`src/rtl/bks_if.sv`:
```
// bks_if: operand/result handshake bundle for the Brent-Kung subtractor pipeline
interface bks_if #(parameter int WIDTH = 64);
  logic             in_valid;
  logic             in_ready;
  logic [WIDTH-1:0] a;
  logic [WIDTH-1:0] b;
  logic             bin;
  logic             out_valid;
  logic             out_ready;
  logic [WIDTH-1:0] d;
  logic             bout;
  logic             ovf;
  logic             zero;
  modport master (
    output in_valid, a, b, bin, out_ready,
    input  in_ready, out_valid, d, bout, ovf, zero
  );
  modport slave (
    input  in_valid, a, b, bin, out_ready,
    output in_ready, out_valid, d, bout, ovf, zero
  );
endinterface

```
`src/rtl/bks_pipe.sv`:
```
// bks_pipe: two-stage Brent-Kung subtractor d = a - b - bin computed as a + ~b + ~bin
module bks_pipe #(
  parameter int WIDTH = 64
) (
  input logic  clk,
  input logic  rst_n,
  bks_if.slave io
);
  localparam int L = $clog2(WIDTH);
  logic                  s1_valid;
  logic                  s1_en;
  logic                  s2_en;
  logic [WIDTH-1:0]      bi;
  logic [L:0][WIDTH-1:0] ug;
  logic [L:0][WIDTH-1:0] up;
  logic [WIDTH-1:0]      r_g;
  logic [WIDTH-1:0]      r_pt;
  logic [WIDTH-1:0]      r_p;
  logic                  r_ci;
  logic                  r_am;
  logic                  r_bm;
  logic [L-1:0][WIDTH-1:0] dg;
  logic [L-1:0][WIDTH-1:0] dp;
  logic [WIDTH:0]        c;
  logic [WIDTH-1:0]      dn;
  assign s2_en       = ~io.out_valid | io.out_ready;
  assign s1_en       = ~s1_valid | s2_en;
  assign io.in_ready = s1_en;
  assign bi          = ~io.b;
  assign ug[0]       = io.a & bi;
  assign up[0]       = io.a ^ bi;
  for (genvar l = 0; l < L; l++) begin : g_up
    for (genvar i = 0; i < WIDTH; i++) begin : g_bit
      if ((i + 1) % (2 ** (l + 1)) == 0) begin : g_node
        assign ug[l+1][i] = ug[l][i] | (up[l][i] & ug[l][i-2**l]);
        assign up[l+1][i] = up[l][i] & up[l][i-2**l];
      end else begin : g_pass
        assign ug[l+1][i] = ug[l][i];
        assign up[l+1][i] = up[l][i];
      end
    end
  end
  assign dg[0] = r_g;
  assign dp[0] = r_pt;
  for (genvar k = 0; k < L - 1; k++) begin : g_dn
    localparam int S = 2 ** (L - 2 - k);
    for (genvar i = 0; i < WIDTH; i++) begin : g_bit
      if (((i + 1) % (2 * S) == S) && (i >= 2 * S)) begin : g_node
        assign dg[k+1][i] = dg[k][i] | (dp[k][i] & dg[k][i-S]);
        assign dp[k+1][i] = dp[k][i] & dp[k][i-S];
      end else begin : g_pass
        assign dg[k+1][i] = dg[k][i];
        assign dp[k+1][i] = dp[k][i];
      end
    end
  end
  assign c  = {dg[L-1] | (dp[L-1] & {WIDTH{r_ci}}), r_ci};
  assign dn = r_p ^ c[WIDTH-1:0];
  // stage 1: capture up-sweep tree, raw propagate and the sign bits needed for overflow
  always_ff @(posedge clk or negedge rst_n) begin
    if (!rst_n) begin
      s1_valid <= 1'b0;
      r_g      <= '0;
      r_pt     <= '0;
      r_p      <= '0;
      r_ci     <= 1'b0;
      r_am     <= 1'b0;
      r_bm     <= 1'b0;
    end else if (s1_en) begin
      s1_valid <= io.in_valid;
      r_g      <= ug[L];
      r_pt     <= up[L];
      r_p      <= up[0];
      r_ci     <= ~io.bin;
      r_am     <= io.a[WIDTH-1];
      r_bm     <= bi[WIDTH-1];
    end
  end
  // stage 2: register the finished difference and flags; holds while the consumer stalls
  always_ff @(posedge clk or negedge rst_n) begin
    if (!rst_n) begin
      io.out_valid <= 1'b0;
      io.d         <= '0;
      io.bout      <= 1'b0;
      io.ovf       <= 1'b0;
      io.zero      <= 1'b0;
    end else if (s2_en) begin
      io.out_valid <= s1_valid;
      io.d         <= dn;
      io.bout      <= ~c[WIDTH];
      io.ovf       <= (r_am == r_bm) && (dn[WIDTH-1] != r_am);
      io.zero      <= ~|dn;
    end
  end
endmodule

```
`src/flat_wrapper.sv`:
```
// flat-port wrapper written by rule: the top's interface ports become plain ports
module bks_pipe_flat 
#(
  parameter int WIDTH = 64
)
  (clk, rst_n, io_in_valid, io_a, io_b, io_bin, io_out_ready, io_in_ready, io_out_valid, io_d, io_bout, io_ovf, io_zero);
  bks_if #(.WIDTH(WIDTH)) io_i ();
  input logic clk;
  input logic rst_n;
  input wire logic [$bits(io_i.in_valid)-1:0] io_in_valid;
  input wire logic [$bits(io_i.a)-1:0] io_a;
  input wire logic [$bits(io_i.b)-1:0] io_b;
  input wire logic [$bits(io_i.bin)-1:0] io_bin;
  input wire logic [$bits(io_i.out_ready)-1:0] io_out_ready;
  output wire logic [$bits(io_i.in_ready)-1:0] io_in_ready;
  output wire logic [$bits(io_i.out_valid)-1:0] io_out_valid;
  output wire logic [$bits(io_i.d)-1:0] io_d;
  output wire logic [$bits(io_i.bout)-1:0] io_bout;
  output wire logic [$bits(io_i.ovf)-1:0] io_ovf;
  output wire logic [$bits(io_i.zero)-1:0] io_zero;
  assign io_i.in_valid = io_in_valid;
  assign io_i.a = io_a;
  assign io_i.b = io_b;
  assign io_i.bin = io_bin;
  assign io_i.out_ready = io_out_ready;
  assign io_in_ready = io_i.in_ready;
  assign io_out_valid = io_i.out_valid;
  assign io_d = io_i.d;
  assign io_bout = io_i.bout;
  assign io_ovf = io_i.ovf;
  assign io_zero = io_i.zero;
  bks_pipe #(.WIDTH(WIDTH)) u_core (.clk(clk), .rst_n(rst_n), .io(io_i));
endmodule
```
`config.mk`:
```
export PLATFORM = ihp-sg13g2
export DESIGN_NAME = bks_pipe_flat
export DESIGN_NICKNAME = d
export VERILOG_FILES = /design/src/rtl/bks_if.sv /design/src/rtl/bks_pipe.sv /design/src/flat_wrapper.sv
export SDC_FILE = /design/constraint.sdc
export NUM_CORES = 1
export LEC_CHECK = 0
export BUFFER_PORTS_ARGS = -buffer_cell sg13g2_buf_2
export CAP_MARGIN = 20
export CORE_MARGIN = 20
export CORE_UTILIZATION = 40
export DETAILED_ROUTE_END_ITERATION = 6
export PLACE_DENSITY = 0.71
export SYNTH_ARGS = -nofsm -noshare
export SYNTH_HDL_FRONTEND = slang
export SYNTH_SLANG_ARGS = --single-unit
```
`constraint.sdc`:
```
create_clock -name clk -period 4.15 [get_ports clk]
set_input_delay 1.0375 -clock clk [delete_from_list [all_inputs] [get_ports clk]]
set_output_delay 1.0375 -clock clk [all_outputs]
set_load 0.02 [all_outputs]
```
* Yosys cells after proc, flatten, opt, wreduce, memory -nomap -nowiden
Cells that the tools add are included.
Widths: inputs -> output; s select.
** Storage, ports and cells
- Register bits :: 264
- Bits of input ports :: 133
- Output and inout port bits :: 69
- Logic and storage cells :: 389
** Operators by class
- Equality and inequality tests :: 2
- Bitwise operators :: 372
- Reductions and logical operators :: 3
** Operator list (count)
- $and 1x1->1 :: 240
- $and 64x64->64 :: 2
- $xor 64x64->64 :: 2
- $or 1x1->1 :: 122
- $not 64->64 :: 1
- $or 64x64->64 :: 1
- $reduce_or 64->1 :: 1
- $not 1->1 :: 4
- $eq 1x1->1 :: 1
- $logic_and 1x1->1 :: 1
- $logic_not 1->1 :: 1
- $ne 1x1->1 :: 1

* Longest topological paths before layout
Gate-level depths: netlist of the first run.
- Depth in word-level cells :: 14
- Gate-level depth with buffers :: 10
- Gate-level depth less buffers :: 8

* Worst setup path before layout of the first run
Ideal clock, no wire load.
- Path type :: input-to-output
- From :: input io_out_ready
- To :: output io_in_ready
- Data arrival time :: 1.713 ns
- Required time :: 3.113 ns
- Slack :: 1.400 ns
- Stages :: 7
- Buffers on the path :: 4
- Cell sequence :: nor2b_1 > buf_2 > and2_1 > buf_2 > inv_1 > buf_2 > buf_1
** Between the ends
- Longest elaborated chain between the ends :: 2
** Ends and longest elaborated chain
- start: declaration :: line flat_wrapper.sv:14 : input wire logic [$bits(io_i.out_ready)-1:0] io_out_ready;
- $or 1x1->1 :: line bks_pipe.sv:26 : assign s2_en = ~io.out_valid | io.out_ready;
- $or 1x1->1 :: line bks_pipe.sv:27 : assign s1_en = ~s1_valid | s2_en;
- end: declaration :: line flat_wrapper.sv:15 : output wire logic [$bits(io_i.in_ready)-1:0] io_in_ready;
No other way between the ends.

* Worst setup path after layout of the first run
Ends and elaborated chain as after synthesis.

==> flow_summary_export.csv, run 1 <==
group,metric,value,unit
yosys,ys_seq_elements,232,
floorplan,fp-row-count,60,
critical_path,rrSetupSlack,2030,ps
cts,post_cts_resized,0,
timing,rsz0062_at_grt,"no",
detailed_routing,first_iter_violations,517,
grt,grt_pass1_vias,9661,
detailed_routing,drc,0,
floorplan,die_area,0.0741,mm^2
critical_path,rr_worst_depth,9,
layout,drive_above_1_share,17.0,%
floorplan,n_tap_cell,0,
power,power.leakage,1870,nW
cts,cts_tree,"done",
yosys,syn_avg_cell_area,18.1,um^2
placement,placed_area,0.0237,mm^2
critical_path,crit_type,"in -> out",
floorplan,core-area,0.0526,mm^2
timing,max_clock_freq,366,MHz
timing,finalCritPeriodShare,65.8,%
cts,cts_max_path_buffers,3,
critical_path,critical_path_required,3110,ps
timing,timing.hold.ws,271,ps
timing,drv_fanout,0,
yosys,ys_warn_count,1,
yosys,synth.yosys.seq_area_share,52.7,%
timing,skew,8.54,ps
run_status,status,"finished clean",
cts,clock-sinks,232,
detailed_routing,drt_pass1_iterations,4,
layout,nNetsFinal,1618,
yosys,syn_nets,1326,
hold_path,holdCritStartpoint,"u_core.s1_valid$_DFFE_PN0P_",
run,drv_cap,0,
detailed_routing,viasPerCell,6.30,
hold_path,hp-class,"reg -> reg",
hold_path,hold_path_end,"u_core.io.out_valid$_DFFE_PN0P_",
placement,gp_congestion,0.533,
yosys,synthCells,1193,
layout,layout_common_cells,"dfrbpq_1 (232), buf_2 (201), o21ai_1 (158)",
critical_path,crit_path_start_kind,"input pin",
yosys,ys_types,34,
floorplan,io-pin-count,202,
detailed_routing,routedWlPerCell,33.0,um
cts,postCtsSetupBuffers,0,
placement,port_buffers,201,
layout,fin_area,0.0253,mm^2
critical_path,r2r_start,"u_core.r_ci$_DFFE_PN0P_",
grt,grt_max_degree,9,
yosys,synth-main-ff-cell,"dfrbpq_1",
timing,hold_viol_final,0,
layout,antennaDiodeCount,0,
timing,setup_violations,0,
detailed_routing,postRouteAntennaNets,0,
yosys,synth.cell_area,0.0216,mm^2
critical_path,r2r-end,"u_core.io.zero$_DFFE_PN0P_",
placement,hpwl,40.7,mm
cts,htreeDepth,3,
timing,tightestPinTransition,481,ps
power,max-vdd-ir-drop,3.80,mV
cts,holdBufCountCts,0,
timing,min_period,2730,ps
grt,grt_use_total,8.52,%
grt,overflow,0,
timing,slew_violations,0,
power,pwr_density_cell,265,mW/mm^2
hold_path,holdPathStages,1,
timing,slew_headroom,80.8,%
power,totalPowerFinal,6.72,mW
cts,numCtsBuffers,38,
detailed_routing,drt_wl_total,49.0,mm
cts,clk_pin_slew,20,ps
critical_path,worstPathArrival,1690,ps
grt,grt_pass1_wl,71.5,mm
cts,clock_latency,300,ps
layout,layout_commonest_cell,"dfrbpq_1",
layout,nFillCells,2972,
grt,antenna_found_initial,0,
floorplan,start_util,41.0,%
floorplan,die_w,272,um
critical_path,crit_fanout,8,
cts,cts-root-buf,"buf_8",
critical_path,cp-end-kind,"primary output",
detailed_routing,vias,9366,
layout,area_growth,17.5,%
floorplan,die_h,272,um
timing,tns,0,ps
area by class of cell:
type / instances / area, um^2 / share of cell area (%)
Timing Repair Buffer: 302 / 2560 / 10.1
Multi-Input combinational cell: 860 / 9480 / 37.4
Inverter: 51 / 278 / 1.10
Clock buffer: 41 / 1660 / 6.57
Sequential cell: 232 / 11400 / 44.8
cells by family after synthesis:
| group | share of synthesized area [%] |
|---|---|
| flops | 52.7 |
| buf+inv | 3.39 |
| mux | 7.74 |
| xor+xnor | 8.41 |
| compound gates | 12.8 |
| simple gates | 15.0 |
per-layer routing:
layer / global-route usage [%] / routed length [um]
Metal2: 19.8 / 24400
Metal3: 14.6 / 23300
Metal4: 0.210 / 1170
Metal5: 0 / 38
worst max-delay path: stages:
cell	delay, ps
buf_2	60
nor2b_1	80
and2_1	170
inv_1	190
buf_2	160
flip-flops by register name, summed over array words and instances (netlist names):
register and cells:
u_core.io.d 64, u_core.r_g 64, u_core.r_p 64, u_core.r_pt 32
u_core.io.bout 1, u_core.io.out_valid 1, u_core.io.ovf 1, u_core.io.zero 1
u_core.r_am 1, u_core.r_bm 1, u_core.r_ci 1, u_core.s1_valid 1
power breakdown:
group | internal (mW) | total, mW | switching, mW
clock network | 1.28 | 1.94 | 0.657
registers | 3.50 | 3.67 | 0.165
logic | 0.466 | 1.12 | 0.651
total | 5.24 | 6.72 | 1.47
worst max path at each step:
stage                       startpoint                   endpoint  slack, ps  cells after the start
after detailed placement  io_out_ready  u_core.r_p[4]$_DFFE_PN0P_       1390                     10
final                     io_out_ready                io_in_ready       1420                      5
after global placement    io_out_ready  u_core.r_p[4]$_DFFE_PN0P_       1440                     10
after floorplan           io_out_ready                io_in_ready       1400                      7
after global routing      io_out_ready                io_in_ready       1350                      5
after CTS                 io_out_ready                io_in_ready       1420                      5
synth_stat cells (all sizes together), types with 6 or more instances:
cell / number / area [um^2]
a21o: 36 / 464
a21oi: 71 / 655
a221oi: 11 / 160
and2: 16 / 145
and3: 6 / 76.2
and4: 7 / 102
buf: 50 / 454
dfrbpq: 232 / 11400
inv: 51 / 278
mux2: 92 / 1670
nand2: 118 / 860
nand2b: 60 / 544
nand3: 20 / 181
nand3b: 9 / 114
nand4: 17 / 185
nor2: 27 / 196
nor2b: 41 / 372
nor3: 18 / 163
nor4: 14 / 185
o21ai: 158 / 1430
xnor2: 64 / 929
xor2: 61 / 885
metrics by stage:
stage / utilization [%] / cells / worst slack, ps
6_report: 48.2 / 1486 / 1420
4_1_cts: 48.2 / 1486 / 1420
3_5_place_dp: 45.0 / 1445 / 1390
2_1_floorplan: - / 1193 / 1400
5_1_grt: 48.2 / 1486 / 1350
3_3_place_gp: 45.0 / 1445 / 1440
(Power assumes the default switching activity.)
==> run 2: changes to the inputs <==
==> constraint.sdc (replaced) <==
create_clock -name clk -period 2.7 [get_ports clk]
set_input_delay 0.675 -clock clk [delete_from_list [all_inputs] [get_ports clk]]
set_output_delay 0.675 -clock clk [all_outputs]
set_load 0.02 [all_outputs]
==> flow_summary_export.csv, run 2 (same netlist as run 1, synthesis figures left out) <==
group,metric,value,unit
placement,gp_congestion,0.536,
floorplan,fp-row-count,60,
power,pwr-share-seq,54.6,%
layout,regArea,0.0114,mm^2
timing,min_period,2130,ps
layout,multiInputGateArea,0.00948,mm^2
floorplan,io-pin-count,202,
critical_path,cpMostUsedCell,"buf_2",
critical_path,max_stage_delay,240,ps
layout,fin_area,0.0253,mm^2
timing,max_clock_freq,470,MHz
detailed_routing,drc,0,
layout,nFillCells,2989,
floorplan,core-area,0.0526,mm^2
layout,area_growth,17.4,%
power,p_clk_share,28.7,%
power,p_sw,2.27,mW
critical_path,cp-end-kind,"primary output",
critical_path,worstPathArrival,1450,ps
detailed_routing,viasPerCell,6.30,
grt,antenna_found_initial,0,
run_status,status,"finished clean",
layout,nNetsFinal,1616,
floorplan,start_util,41.0,%
critical_path,cp_slowest_cell,"inv_1",
detailed_routing,routedWlPerCell,33.0,um
timing,skew,7.50,ps
floorplan,die_w,272,um
detailed_routing,top_layer_used,"Metal5",
detailed_routing,first_iter_violations,378,
placement,hpwl,40.9,mm
cts,htreeDepth,3,
detailed_routing,drt_pass1_iterations,5,
cts,cts_tree,"done",
cts,postCtsSetupBuffers,0,
timing,hold_viol_final,0,
power,internal_power,8.06,mW
hold_path,hp-class,"reg -> reg",
grt,overflow,0,
grt,grt_use_total,8.58,%
critical_path,crit_fanout,8,
layout,fin_util,48.2,%
power,pwr_density_cell,408,mW/mm^2
detailed_routing,vias,9350,
grt,grt_pass1_wl,72.2,mm
cts,cts-root-buf,"buf_8",
layout,antennaDiodeCount,0,
power,p_sw_share,22.0,%
floorplan,die_h,272,um
grt,grt_pass1_vias,9806,
critical_path,critical_path_required,2030,ps
cts,holdBufCountCts,0,
floorplan,die_area,0.0741,mm^2
power,max-vdd-ir-drop,4.47,mV
timing,slew_violations,0,
placement,placed_area,0.0237,mm^2
detailed_routing,postRouteAntennaNets,0,
cts,cts_max_path_buffers,3,
grt,grt_max_degree,9,
critical_path,crit_path_start_kind,"input pin",
timing,rsz0062_at_grt,"no",
layout,drive_above_1_share,17.3,%
timing,finalCritPeriodShare,78.8,%
cts,clock-sinks,232,
power,pwr-share-comb,16.7,%
cts,post_cts_resized,0,
run,drv_cap,0,
floorplan,n_tap_cell,0,
layout,largestRegisters,"u_core.io.d (64), u_core.r_g (64), u_core.r_p (64)",
layout,layout_common_cells,"dfrbpq_1 (232), buf_2 (206), o21ai_1 (158)",
timing,tns,0,ps
detailed_routing,metal2Wirelength,24.7,mm
timing,tightestPinTransition,473,ps
timing,drv_fanout,0,
detailed_routing,wl_metal4,780,um
cts,clock_latency,290,ps
detailed_routing,drt_wl_total,48.9,mm
detailed_routing,wl_metal3,23.4,mm
power,power.leakage,1870,nW
cts,numCtsBuffers,38,
cts,clk_pin_slew,20,ps
timing,setup_violations,0,
timing,slew_headroom,81.1,%
placement,port_buffers,201,
critical_path,crit_type,"in -> out",
critical_path,cp_cell_sequence,"buf_2 -> nor2b_1 -> and2_1 -> inv_1 -> buf_2",
layout,layout_commonest_cell,"dfrbpq_1",
[run 2: through the flow]
stage	hold WS (ps)	instances	setup WS (ps)	total power, mW
detailed placement	272	1443	551	7.42
floorplan	260	1193	675	6.60
global placement	272	1443	587	7.39
finish	277	1484	574	10.3
global route	293	1484	480	10.7
CTS	279	1484	583	10.4
[run 2: area by class of cell]
| class | instances | area share [%] |
|---|---|---|
| sequential | 232 | 44.9 |
| clock buffer | 41 | 6.57 |
| inverter | 51 | 1.10 |
| timing repair buffer | 300 | 10.1 |
| multi-input combinational | 860 | 37.4 |
[run 2: per-layer routing]
layer | GRT usage, % | up-vias
Metal5 | 0 | -
Metal2 | 19.8 | 4357
Metal3 | 14.9 | 119
Metal4 | 0.0701 | 2
Metal1 | - | 4872
[run 2: path summary, 6_finish.rpt]
path,slack (ps),endpoint,cells after the start,startpoint
setup / recovery,570,io_in_ready,5,io_out_ready
hold / removal,280,u_core.io.out_valid$_DFFE_PN0P_,1,u_core.s1_valid$_DFFE_PN0P_
setup reg to reg,660,u_core.io.zero$_DFFE_PN0P_,9,u_core.r_ci$_DFFE_PN0P_
hold reg to reg,280,u_core.io.out_valid$_DFFE_PN0P_,1,u_core.s1_valid$_DFFE_PN0P_
max in group asynchronous,1270,u_core.io.d[24]$_DFFE_PN0P_,4,rst_n
min in group asynchronous,800,u_core.r_g[39]$_DFFE_PN0P_,2,rst_n
[run 2: critical path, delay by kind of cell]
family,cells,cell delay (ps)
AND/OR/NAND/NOR,2,300
buffers and inverters,3,470
[run 2: power groups by stage]
stage / sequential, mW / clock (mW) / combinational [mW]
floorplan: 5.77 / 0 / 0.833
global placement: 5.66 / 0 / 1.72
detailed placement: 5.67 / 0 / 1.75
CTS: 5.64 / 2.98 / 1.76
global route: 5.69 / 3.10 / 1.90
finish: 5.64 / 2.97 / 1.73
